### src/rtl/lsram_arb_pkg.sv
// Shared encodings for the LSRAM port arbiter: FSM states, owner identifiers
// and the AHB HSIZE values used on the command ports.
`timescale 1ns/1ps
package lsram_arb_pkg;

    typedef enum logic [1:0] {
        IDLE  = 2'd0,
        GNT_U = 2'd1,
        GNT_S = 2'd2
    } arb_state_t;

    typedef enum logic {
        OWN_U = 1'b0,
        OWN_S = 1'b1
    } owner_t;

    localparam logic [2:0] SZ_BYTE = 3'b000;
    localparam logic [2:0] SZ_HALF = 3'b001;
    localparam logic [2:0] SZ_WORD = 3'b010;

endpackage

### src/rtl/lsram_arb_pick.sv
// Owner selection for the LSRAM arbiter: fixed SII priority with a starvation
// guard, or round-robin, plus the history registers both policies need.
`timescale 1ns/1ps
module lsram_arb_pick
    import lsram_arb_pkg::*;
#(
    parameter int RR_EN        = 0,
    parameter int STARVE_LIMIT = 4
) (
    input  logic   HCLK,
    input  logic   aresetn,
    input  logic   pend_u,
    input  logic   pend_s,
    input  logic   grant,
    output owner_t pick
);

    logic [3:0] starve_cnt;
    owner_t     last_owner;

    always_comb begin
        pick = OWN_U;
        if (pend_s && !pend_u) begin
            pick = OWN_S;
        end else if (pend_s && pend_u) begin
            if (RR_EN != 0) begin
                pick = (last_owner == OWN_U) ? OWN_S : OWN_U;
            end else begin
                pick = (starve_cnt == 4'(STARVE_LIMIT)) ? OWN_U : OWN_S;
            end
        end
    end

    // starve_cnt only counts SII wins that actually kept a waiting UII out
    always_ff @(posedge HCLK or negedge aresetn) begin
        if (!aresetn) begin
            starve_cnt <= '0;
            last_owner <= OWN_U;
        end else if (grant) begin
            last_owner <= pick;
            if (pick == OWN_U) begin
                starve_cnt <= '0;
            end else if (pend_u && starve_cnt != 4'hF) begin
                starve_cnt <= starve_cnt + 4'd1;
            end
        end
    end

endmodule

### src/rtl/lsram_port_arbiter.sv
// Shares one LSRAM command port between the AHB slave interface (UII) and a
// secondary initiator (SII); one owner at a time, ack/rdata routed to the owner.
`timescale 1ns/1ps
module lsram_port_arbiter
    import lsram_arb_pkg::*;
#(
    parameter int MEM_AWIDTH   = 19,
    parameter int DWIDTH       = 32,
    parameter int RR_EN        = 0,
    parameter int STARVE_LIMIT = 4
) (
    input  logic                  HCLK,
    input  logic                  aresetn,
    input  logic                  uii_req,
    input  logic                  uii_write,
    input  logic [2:0]            uii_size,
    input  logic [MEM_AWIDTH-1:0] uii_addr,
    input  logic [DWIDTH-1:0]     uii_wdata,
    output logic                  uii_ack,
    output logic [DWIDTH-1:0]     uii_rdata,
    input  logic                  sii_req,
    input  logic                  sii_write,
    input  logic [2:0]            sii_size,
    input  logic [MEM_AWIDTH-1:0] sii_addr,
    input  logic [DWIDTH-1:0]     sii_wdata,
    output logic                  sii_ack,
    output logic [DWIDTH-1:0]     sii_rdata,
    output logic                  mem_req,
    output logic                  mem_write,
    output logic [2:0]            mem_size,
    output logic [MEM_AWIDTH-1:0] mem_addr,
    output logic [DWIDTH-1:0]     mem_wdata,
    input  logic                  mem_ack,
    input  logic [DWIDTH-1:0]     mem_rdata,
    output logic                  busy,
    output logic                  proto_err
);

    arb_state_t state;
    arb_state_t state_nxt;
    logic       pend_u;
    logic       pend_s;
    logic       grant;
    owner_t     pick;

    assign grant     = (state == IDLE) && (pend_u || pend_s);
    assign uii_ack   = (state == GNT_U) && mem_ack;
    assign sii_ack   = (state == GNT_S) && mem_ack;
    assign uii_rdata = uii_ack ? mem_rdata : '0;
    assign sii_rdata = sii_ack ? mem_rdata : '0;
    assign busy      = pend_s || (state == GNT_S);

    lsram_arb_pick #(
        .RR_EN        (RR_EN),
        .STARVE_LIMIT (STARVE_LIMIT)
    ) u_pick (
        .HCLK    (HCLK),
        .aresetn (aresetn),
        .pend_u  (pend_u),
        .pend_s  (pend_s),
        .grant   (grant),
        .pick    (pick)
    );

    // A new request in the ack cycle re-arms the port, so set wins over clear
    always_ff @(posedge HCLK or negedge aresetn) begin
        if (!aresetn) begin
            pend_u    <= 1'b0;
            pend_s    <= 1'b0;
            proto_err <= 1'b0;
        end else begin
            pend_u <= uii_req || (pend_u && !uii_ack);
            pend_s <= sii_req || (pend_s && !sii_ack);
            if ((uii_req && pend_u && !uii_ack) || (sii_req && pend_s && !sii_ack)) begin
                proto_err <= 1'b1;
            end
        end
    end

    always_ff @(posedge HCLK or negedge aresetn) begin
        if (!aresetn) begin
            state <= IDLE;
        end else begin
            state <= state_nxt;
        end
    end

    always_comb begin
        state_nxt = state;
        case (state)
            IDLE:         if (grant) state_nxt = (pick == OWN_S) ? GNT_S : GNT_U;
            GNT_U, GNT_S: if (mem_ack) state_nxt = IDLE;
            default:      state_nxt = IDLE;
        endcase
    end

    // Command is captured at grant so the SRAM side keeps it through IDLE
    always_ff @(posedge HCLK or negedge aresetn) begin
        if (!aresetn) begin
            mem_req   <= 1'b0;
            mem_write <= 1'b0;
            mem_size  <= '0;
            mem_addr  <= '0;
            mem_wdata <= '0;
        end else begin
            mem_req <= grant;
            if (grant) begin
                if (pick == OWN_S) begin
                    mem_write <= sii_write;
                    mem_size  <= sii_size;
                    mem_addr  <= sii_addr;
                    mem_wdata <= sii_wdata;
                end else begin
                    mem_write <= uii_write;
                    mem_size  <= uii_size;
                    mem_addr  <= uii_addr;
                    mem_wdata <= uii_wdata;
                end
            end
        end
    end

endmodule

### config.mk
export PLATFORM = asap7
export DESIGN_NAME = lsram_port_arbiter
export DESIGN_NICKNAME = d
export VERILOG_FILES = /design/src/rtl/lsram_arb_pkg.sv /design/src/rtl/lsram_arb_pick.sv /design/src/rtl/lsram_port_arbiter.sv
export SDC_FILE = /design/constraint.sdc
export NUM_CORES = 1
export LEC_CHECK = 0
export BUFFER_PORTS_ARGS = -buffer_cell BUFx2_ASAP7_75t_R
export CORE_ASPECT_RATIO = 2
export CORE_MARGIN = 1
export CORE_UTILIZATION = 51
export CORNER = TC
export CTS_CLUSTER_DIAMETER = 10
export DETAILED_ROUTE_END_ITERATION = 8
export PLACE_DENSITY = 0.88
export SYNTH_ARGS = -nofsm -noshare
export SYNTH_HDL_FRONTEND = slang
export SYNTH_HIERARCHICAL = 1
export SYNTH_MINIMUM_KEEP_SIZE = 0
export SYNTH_SLANG_ARGS = --single-unit
### constraint.sdc
# times in ps, capacitances in fF
create_clock -name HCLK -period 548 [get_ports HCLK]
set_clock_uncertainty 5 [all_clocks]
set_input_delay 27.4 -clock HCLK [delete_from_list [all_inputs] [get_ports HCLK]]
set_output_delay 27.4 -clock HCLK [all_outputs]
set_load 1 [all_outputs]
==> run summary, run 1 <==
drt first pass iters -> 6
number of core rows -> 58
DIE WIDTH -> 9.90 µm
Tightest Hold Check Type -> in -> async
Post-synth ARST share -> 100%
Seq cells post-synth -> 65
status -> finished, final reports clean
PwrDens -> 10900 nW/µm²
CTS buffer count -> 9
clock share of power -> 9.5%
startpoint types -> flop
delay-heaviest family, CP -> simple AND/OR/NAND/NOR gates
Main synth FF type -> DFFASRHQNx1
H-tree lvl count -> 3
largest net degree at the start of global routing -> 66
switch share -> 35.5%
switching power -> 353 µW
Slew HR -> 32.6%
share of cells above drive strength 1 -> 61.9%
wire per inst -> 1.78 µm
combinational share of power -> 62.2%
fin crit share -> 70.1%
dpl cell area -> 85.5 µm²
Final Cell Area -> 90.9 µm²
CP max stage cell -> AND3x1
PostCTS Resize Cnt -> 0
die height -> 17.8 µm
remaining global-route overflow -> 0
DR vias -> 5876
ant diodes -> 0
Critical Path End Type -> output pin
nets -> 1008
worst endpoint data arrival time -> 352 ps
number of global-route vias before repair -> 5640
Ports -> 271
Setup CP Type -> reg -> out
VDD IR max -> 2930 µV
fillers -> 660
placer congestion estimate -> 0.561
Tightest Pin Transition -> 216 ps
Ys Warns -> 33
post-CTS setup buffer count -> 0
max-cap violations -> 0
Core Region -> 123 µm²
Starting Density -> 51.9%
Root Driver -> BUFx4
clk buf depth -> 2
time the worst path needs with I/O delays and setup -> 384 ps
Final Power -> 994 µW
DRT antenna net count -> 0
Critical Path Max Stage Delay -> 111 ps
hold buffers post-CTS -> 32
Final Hold Violating Endpoints -> 0
CP bufs+invs -> 2
Tot GR Track Use -> 11.7%
DP HPWL -> 1.30 mm
Syn Inst Count -> 494
Post-Syn Area per Cell -> 0.129 µm²
clock sinks -> 65
critical path cell sequence -> INVx2 > AND3x1 > AND2x2 > BUFx2
Sequential Power Share -> 28.4%
RSZ-0062 raised after global routing -> false
input/output buffers -> 270
crit-path max FO -> 34
CTS tree -> done
Total Wirelength -> 1.75 mm
initial drt markers -> 84
Die Area -> 176 µm²
Leakage -> 0.0742 µW
Int Power -> 641 µW
Data required, critical path -> 516 ps
vias per inst -> 6.00
setup tns final -> 0 ps
area added between synthesis and finish -> 42.7%
Mapped Area -> 63.7 µm²
# DRC -> 0
clock latency on the worst-skew pair -> 61 ps
Slew Viols, Final -> 0
fmax -> 2.60 GHz
CTS clk-pin slew, worst paths -> 21 ps
Unique masters post-synth -> 30
first-pass GRT wire length -> 2.69 mm
endpoints failing setup -> 0
sequential share of the synthesized area -> 38.7%
state kept, by name, indices dropped and copies added, names as in the netlist:
register / count
mem_wdata: 32
mem_addr: 19
u_pick/starve_cnt: 4
mem_size: 3
state: 2
mem_req: 1
mem_write: 1
pend_s: 1
pend_u: 1
proto_err: 1
per-layer routing:
layer  global-route usage [%]  part of all wire [%]  up-vias  routed length [µm]
M5                       5.49                   6.6        0                 116
M6                          0                     0        0                   0
M4                       5.69                    15      144                 264
M1                          -                     -     2245                   -
M7                          0                     0        -                   0
M2                       25.6                    33     2946                 570
M3                       21.5                    45      541                 794
worst paths after layout:
path | slack (ps) | startpoint | cells after the start | to
max | 164 | state[0]$_DFFE_PN0P_ | 4 | uii_rdata[2]
max reg2reg | 199 | pend_s$_DFF_PN0_ | 8 | mem_addr[5]$_DFFE_PN0P_
min in group HCLK | 3 | uii_addr[17] | 3 | mem_addr[17]$_DFFE_PN0P_
min reg2reg | 61 | pend_u$_DFF_PN0_ | 1 | pend_u$_DFF_PN0_
max in group asynchronous | 477 | aresetn | 2 | mem_addr[18]$_DFFE_PN0P_
min | 2 | aresetn | 2 | mem_wdata[10]$_DFFE_PN0P_
synth_stat cells (3+ instances only):
cell	number	area, µm²
INVx1	68	2.97
AO21x1	114	9.97
BUFx2	11	0.802
INVx2	3	0.175
DFFASRHQNx1	65	24.6
NAND2x1	4	0.350
OA21x2	58	5.92
AND2x4	30	4.37
AND3x1	3	0.262
AND2x2	92	8.05
BUFx6f	17	2.48
BUFx3	4	0.350
NOR2x1	3	0.262
BUFx12f	3	0.787
power by group through the flow:
stage          Combinational (µW)  Clock (µW)  Sequential, µW
5_1_grt                       648        99.7             285
3_3_place_gp                  601           0             284
3_5_place_dp                  609           0             286
2_1_floorplan                 523           0             281
4_1_cts                       615        95.2             281
6_report                      618        94.2             282
per-stage QoR:
step / cells / setup WS (ps) / utilization (%) / hold WS, ps
6_report: 979 / 164 / 74.1 / 2.10
5_1_grt: 979 / 151 / 74.1 / 0.231
4_1_cts: 958 / 167 / 72.9 / 0.0648
3_5_place_dp: 913 / 210 / 69.7 / 44.9
3_3_place_gp: 913 / 216 / 69.7 / 45.1
2_1_floorplan: 557 / 267 / - / 1.24
layout make-up:
| class | instances | area, µm² | share of cell area, % |
|---|---|---|---|
| timing repair buffer | 329 | 24.1 | 26.5 |
| tie | 65 | 2.84 | 3.13 |
| clock buffer | 13 | 1.52 | 1.67 |
| inverter | 72 | 3.27 | 3.59 |
| sequential | 65 | 24.6 | 27.1 |
| tap | 116 | 3.38 | 3.72 |
| multi-input combinational | 319 | 31.1 | 34.3 |
logic make-up after synthesis:
logic type / count (synthesis) / share of synthesized area [%]
AO/OA/AOI/OAI: 179 / 26.5
AND/OR/NAND/NOR: 140 / 22.4
buffers and inverters: 108 / 12.2
flip-flops: 65 / 38.7
other: 2 / 0.137
layout by cell type (no fill, tap or decap):
| cell | instances |
|---|---|
| OA21x2 | 58 |
| AND3x1 | 3 |
| TIEHIx1 | 65 |
| AO221x2 | 1 |
| OR5x1 | 1 |
| OR4x2 | 1 |
| INVx5 | 1 |
| OAI21x1 | 1 |
| BUFx8 | 3 |
| AO31x2 | 1 |
| NAND3x1 | 1 |
| AND2x4 | 30 |
| NOR2x1 | 3 |
| DFFASRHQNx1 | 65 |
| OR3x2 | 1 |
| OA211x2 | 1 |
| AO22x2 | 1 |
| NAND2x2 | 1 |
| BUFx2 | 324 |
| AO32x1 | 2 |
| OR4x1 | 1 |
| NAND2x1 | 4 |
| BUFx3 | 6 |
| AND4x1 | 2 |
| BUFx4 | 9 |
| INVx2 | 4 |
| AND2x2 | 92 |
| AO21x1 | 114 |
| INVx1 | 67 |
(Power assumes the default switching activity.)
==> inputs of run 2 (changes only) <==
--- a/config.mk
+++ b/config.mk
@@ -8,11 +8,11 @@
 export BUFFER_PORTS_ARGS = -buffer_cell BUFx2_ASAP7_75t_R
 export CORE_ASPECT_RATIO = 2
 export CORE_MARGIN = 1
-export CORE_UTILIZATION = 51
+export CORE_UTILIZATION = 47
 export CORNER = TC
 export CTS_CLUSTER_DIAMETER = 10
 export DETAILED_ROUTE_END_ITERATION = 8
-export PLACE_DENSITY = 0.88
+export PLACE_DENSITY = 0.82
 export SYNTH_ARGS = -nofsm -noshare
 export SYNTH_HDL_FRONTEND = slang
 export SYNTH_HIERARCHICAL = 1
==> constraint.sdc (replaced) <==
# times in ps, capacitances in fF
create_clock -name HCLK -period 380 [get_ports HCLK]
set_clock_uncertainty 5 [all_clocks]
set_input_delay 19 -clock HCLK [delete_from_list [all_inputs] [get_ports HCLK]]
set_output_delay 19 -clock HCLK [all_outputs]
set_load 1 [all_outputs]
==> run summary, run 2 (same netlist as run 1, synthesis figures left out) <==
startpoint types -> flop
Tightest Hold Check Type -> in -> reg
Tightest Pin Transition -> 147 ps
ant diodes -> 0
placer congestion estimate -> 0.565
register area -> 24.6 µm²
post-CTS setup buffer count -> 0
commonest cells after routing, fill and taps aside -> 336 x BUFx2, 114 x AO21x1, 92 x AND2x2, 67 x INVx1
DP HPWL -> 1.45 mm
Total Wirelength -> 1.92 mm
switching power -> 527 µW
number of global-route vias before repair -> 6015
Slew Viols, Final -> 0
dpl cell area -> 85.9 µm²
DRT antenna net count -> 0
nets -> 1023
Final Cell Area -> 92.4 µm²
Setup WS pre-CTS -> 66.3 ps
DIE WIDTH -> 10.2 µm
# DRC -> 0
Int Power -> 936 µW
Critical Path Max Stage Delay -> 88 ps
clk buf depth -> 2
Core Region -> 132 µm²
Leakage -> 0.0758 µW
wire per inst -> 1.91 µm
Ports -> 271
combinational share of power -> 61.9%
endpoints failing setup -> 0
fin crit share -> 92.9%
VDD IR max -> 5390 µV
Critical Path End Type -> output pin
crit-path max FO -> 24
DR vias -> 6009
Setup CP Type -> reg -> out
hold buffers post-CTS -> 65
Multi-input gate area -> 31.1 µm²
share of cells above drive strength 1 -> 62.7%
Reg with most FFs -> mem_wdata
die height -> 18.5 µm
time the worst path needs with I/O delays and setup -> 353 ps
CP max stage cell -> DFFASRHQNx1
CTS clk-pin slew, worst paths -> 22 ps
biggest regs -> mem_wdata x32, mem_addr x19, u_pick/starve_cnt x4
clock latency on the worst-skew pair -> 62 ps
fillers -> 705
initial drt markers -> 110
clock sinks -> 65
most common cell after layout, fill and taps aside -> BUFx2
input/output buffers -> 270
status -> finished, final reports clean
worst endpoint data arrival time -> 329 ps
Slew HR -> 53.9%
Final Hold Violating Endpoints -> 0
max-cap violations -> 0
remaining global-route overflow -> 0
Root Driver -> BUFx4
hold slack final -> 3.30 ps
number of core rows -> 60
final setup margin -> 26.9 ps
largest net degree at the start of global routing -> 57
setup tns final -> 0 ps
Sequential Power Share -> 27.7%
clock share of power -> 10.4%
area added between synthesis and finish -> 45.2%
Data required, critical path -> 356 ps
CTS tree -> done
vias per inst -> 6.00
H-tree lvl count -> 3
PwrDens -> 15800 nW/µm²
Tot GR Track Use -> 12.3%
RSZ-0062 raised after global routing -> false
PostCTS Resize Cnt -> 0
max reg flops -> 32
Starting Density -> 48.2%
CTS buffer count -> 9
first-pass GRT wire length -> 2.90 mm
critical path cell sequence -> INVx2 > AND3x1 > BUFx3 > AND2x2 > BUFx2
switch share -> 36.0%
drt first pass iters -> 6
fmax -> 2.83 GHz
Die Area -> 189 µm²
[run 2: power groups by stage]
stage / clock network, µW / registers, µW / logic [µW]
final: 153 / 405 / 905
after global routing: 160 / 409 / 947
after CTS: 154 / 405 / 905
after detailed placement: 0 / 411 / 891
after global placement: 0 / 410 / 875
after floorplan: 0 / 406 / 754
[run 2: stage by stage]
step                utilization (%)  power [µW]  cells
finish                         70.0        1460   1001
global route                   70.0        1520   1001
CTS                            70.0        1460   1001
detailed placement             65.0        1300    920
global placement               65.0        1280    920
floorplan                         -        1160    557
[run 2: per-layer routing]
metal | global-route usage [%] | routed length (µm) | up-vias
M1 | - | - | 2278
M2 | 22.9 | 522 | 2988
M3 | 24.0 | 903 | 550
M4 | 5.82 | 285 | 191
M5 | 8.00 | 203 | 2
M6 | 0 | 0 | 0
M7 | 0 | 0 | -
[run 2: critical path, delay by kind of cell (launching register included)]
| family | cells | cell delay (ps) |
|---|---|---|
| buf+inv | 3 | 88 |
| flops | 1 | 88 |
| simple gates | 2 | 88 |
[run 2: worst paths after layout]
check,slack (ps),endpoint,startpoint,depth (start not counted)
setup reg to reg,60,mem_addr[12]$_DFFE_PN0P_,pend_s$_DFF_PN0_,8
max in group asynchronous,254,mem_wdata[11]$_DFFE_PN0P_,aresetn,5
hold reg to reg,59,pend_u$_DFF_PN0_,pend_u$_DFF_PN0_,1
setup / recovery,27,uii_rdata[15],state[0]$_DFFE_PN0P_,5
min in group asynchronous,10,mem_addr[16]$_DFFE_PN0P_,aresetn,4
hold / removal,3,pend_u$_DFF_PN0_,uii_req,5
[run 2: layout make-up]
type	instances	share of cell area, %
Inverter	72	3.53
Tap cell	120	3.79
Multi-Input combinational cell	319	33.7
Sequential cell	65	26.7
Clock buffer	13	1.67
Clock inverter	3	0.284
Timing Repair Buffer	344	27.3
Tie cell	65	3.08
==> inputs of run 3 (changes only) <==
--- a/config.mk
+++ b/config.mk
@@ -5,7 +5,7 @@
 export SDC_FILE = /design/constraint.sdc
 export NUM_CORES = 1
 export LEC_CHECK = 0
-export BUFFER_PORTS_ARGS = -buffer_cell BUFx2_ASAP7_75t_R
+export BUFFER_PORTS_ARGS = -buffer_cell BUFx4_ASAP7_75t_R
 export CORE_ASPECT_RATIO = 2
 export CORE_MARGIN = 1
 export CORE_UTILIZATION = 47
==> run summary, run 3 (same netlist as run 1, synthesis figures left out) <==
status -> finished, final reports clean
non-filler cells, final -> 999
most common cell after layout, fill and taps aside -> BUFx4
share of cells above drive strength 1 -> 62.6%
Ports -> 271
Root Driver -> BUFx4
commonest cells after routing, fill and taps aside -> 279 x BUFx4, 114 x AO21x1, 92 x AND2x2, 67 x INVx1
die height -> 18.5 µm
reg2reg end -> mem_wdata[25]$_DFFE_PN0P_
Total Wirelength -> 1.92 mm
ant diodes -> 0
Die Area -> 189 µm²
PwrDens -> 15300 nW/µm²
Core Region -> 132 µm²
startpoint types -> flop
max reg flops -> 32
clk buf depth -> 2
drt first pass iters -> 4
input/output buffers -> 270
r2r worst-path depth -> 8
DIE WIDTH -> 10.2 µm
end of the critical path -> uii_rdata[15]
dpl cell area -> 93.7 µm²
DR vias -> 5993
Critical Path End Type -> output pin
clock latency on the worst-skew pair -> 62 ps
time the worst path needs with I/O delays and setup -> 348 ps
DRT antenna net count -> 0
number of core rows -> 60
Worst R2R Setup Slack -> 59 ps
Final Cell Area -> 100 µm²
crit-path max FO -> 24
# DRC -> 0
nets -> 1022
wire per inst -> 1.93 µm
PostCTS Resize Cnt -> 0
Reg with most FFs -> mem_wdata
vias per inst -> 6.00
placer congestion estimate -> 0.552
fmax -> 2.87 GHz
cell count after placement -> 919
max-cap violations -> 0
Tightest Hold Check Type -> in -> reg
Data required, critical path -> 356 ps
fillers -> 688
RR Startpoint -> pend_s$_DFF_PN0_
VDD IR max -> 5540 µV
Slew HR -> 45.6%
CTS tree -> done
Tightest Pin Transition -> 174 ps
Starting Density -> 48.2%
Final Hold Violating Endpoints -> 0
endpoints failing setup -> 0
Tot GR Track Use -> 12.4%
Leakage -> 0.0920 µW
CTS clk-pin slew, worst paths -> 22 ps
biggest regs -> mem_wdata x32, mem_addr x19, u_pick/starve_cnt x4
Setup CP Type -> reg -> out
post-CTS setup buffer count -> 0
worst endpoint data arrival time -> 324 ps
first-pass GRT wire length -> 2.94 mm
largest net degree at the start of global routing -> 57
remaining global-route overflow -> 0
CTS buffer count -> 9
setup tns final -> 0 ps
DP HPWL -> 1.46 mm
fin crit share -> 91.5%
H-tree lvl count -> 3
hold slack final -> 4.48 ps
final core occ -> 75.8%
Slew Viols, Final -> 0
area added between synthesis and finish -> 57.2%
RSZ-0062 raised after global routing -> false
number of global-route vias before repair -> 5983
initial drt markers -> 107
Critical Path Start -> state[0]$_DFFE_PN0P_
clock sinks -> 65
run 3: through the flow:
stage / total power, µW / setup slack (ps)
5_1_grt: 1590 / 20.5
6_report: 1540 / 32.1
3_5_place_dp: 1390 / 70.6
4_1_cts: 1540 / 33.4
2_1_floorplan: 1160 / 99.2
3_3_place_gp: 1370 / 77.7
run 3: routing by layer:
layer	wire length (µm)	share of wire (%)	track usage (%)
M2	557	29	23.2
M3	936	49	24.9
M4	235	12	5.69
M5	194	10	7.66
M6	0	0	0
M7	0	0	0
run 3: final cells by class:
type | instances | area, µm² | area share (%)
clock buffer | 11 | 1.30 | 1.30
inverter | 72 | 3.27 | 3.26
tie | 65 | 2.84 | 2.84
multi-input combinational | 319 | 31.1 | 31.1
sequential | 65 | 24.6 | 24.6
timing repair buffer | 343 | 33.1 | 33.0
clock inverter | 4 | 0.321 | 0.321
tap | 120 | 3.50 | 3.50
run 3: worst min-delay path by stage:
| stage | start | to | slack (ps) | cells after the start |
|---|---|---|---|---|
| after global routing | mem_ack | state[0]$_DFFE_PN0P_ | 0.01 | 4 |
| final | mem_ack | state[0]$_DFFE_PN0P_ | 4 | 4 |
| after floorplan | aresetn | mem_addr[0]$_DFFE_PN0P_ | -7 | 0 |
| after detailed placement | uii_req | pend_u$_DFF_PN0_ | 44 | 3 |
| after global placement | uii_req | pend_u$_DFF_PN0_ | 43 | 3 |
| after CTS | sii_req | proto_err$_DFFE_PN0P_ | 0.5 | 3 |
run 3: timing repair:
action | 4_1_cts | 5_1_grt
endpoints found under the hold margin | 122 | 6
setup endpoints to repair | 0 | 0
hold buffers | 60 | 5
run 3: worst max-delay path: stages (launching register included):
cell and delay [ps]:
DFFASRHQNx1 87, INVx2 17, AND3x1 59, BUFx6f 40, AND2x2 28, BUFx4 25
run 3: where the power goes:
group / internal (µW) / switching [µW]
Clock: 66.7 / 73.9
Sequential: 363 / 41.7
Combinational: 581 / 409
Total: 1010 / 525
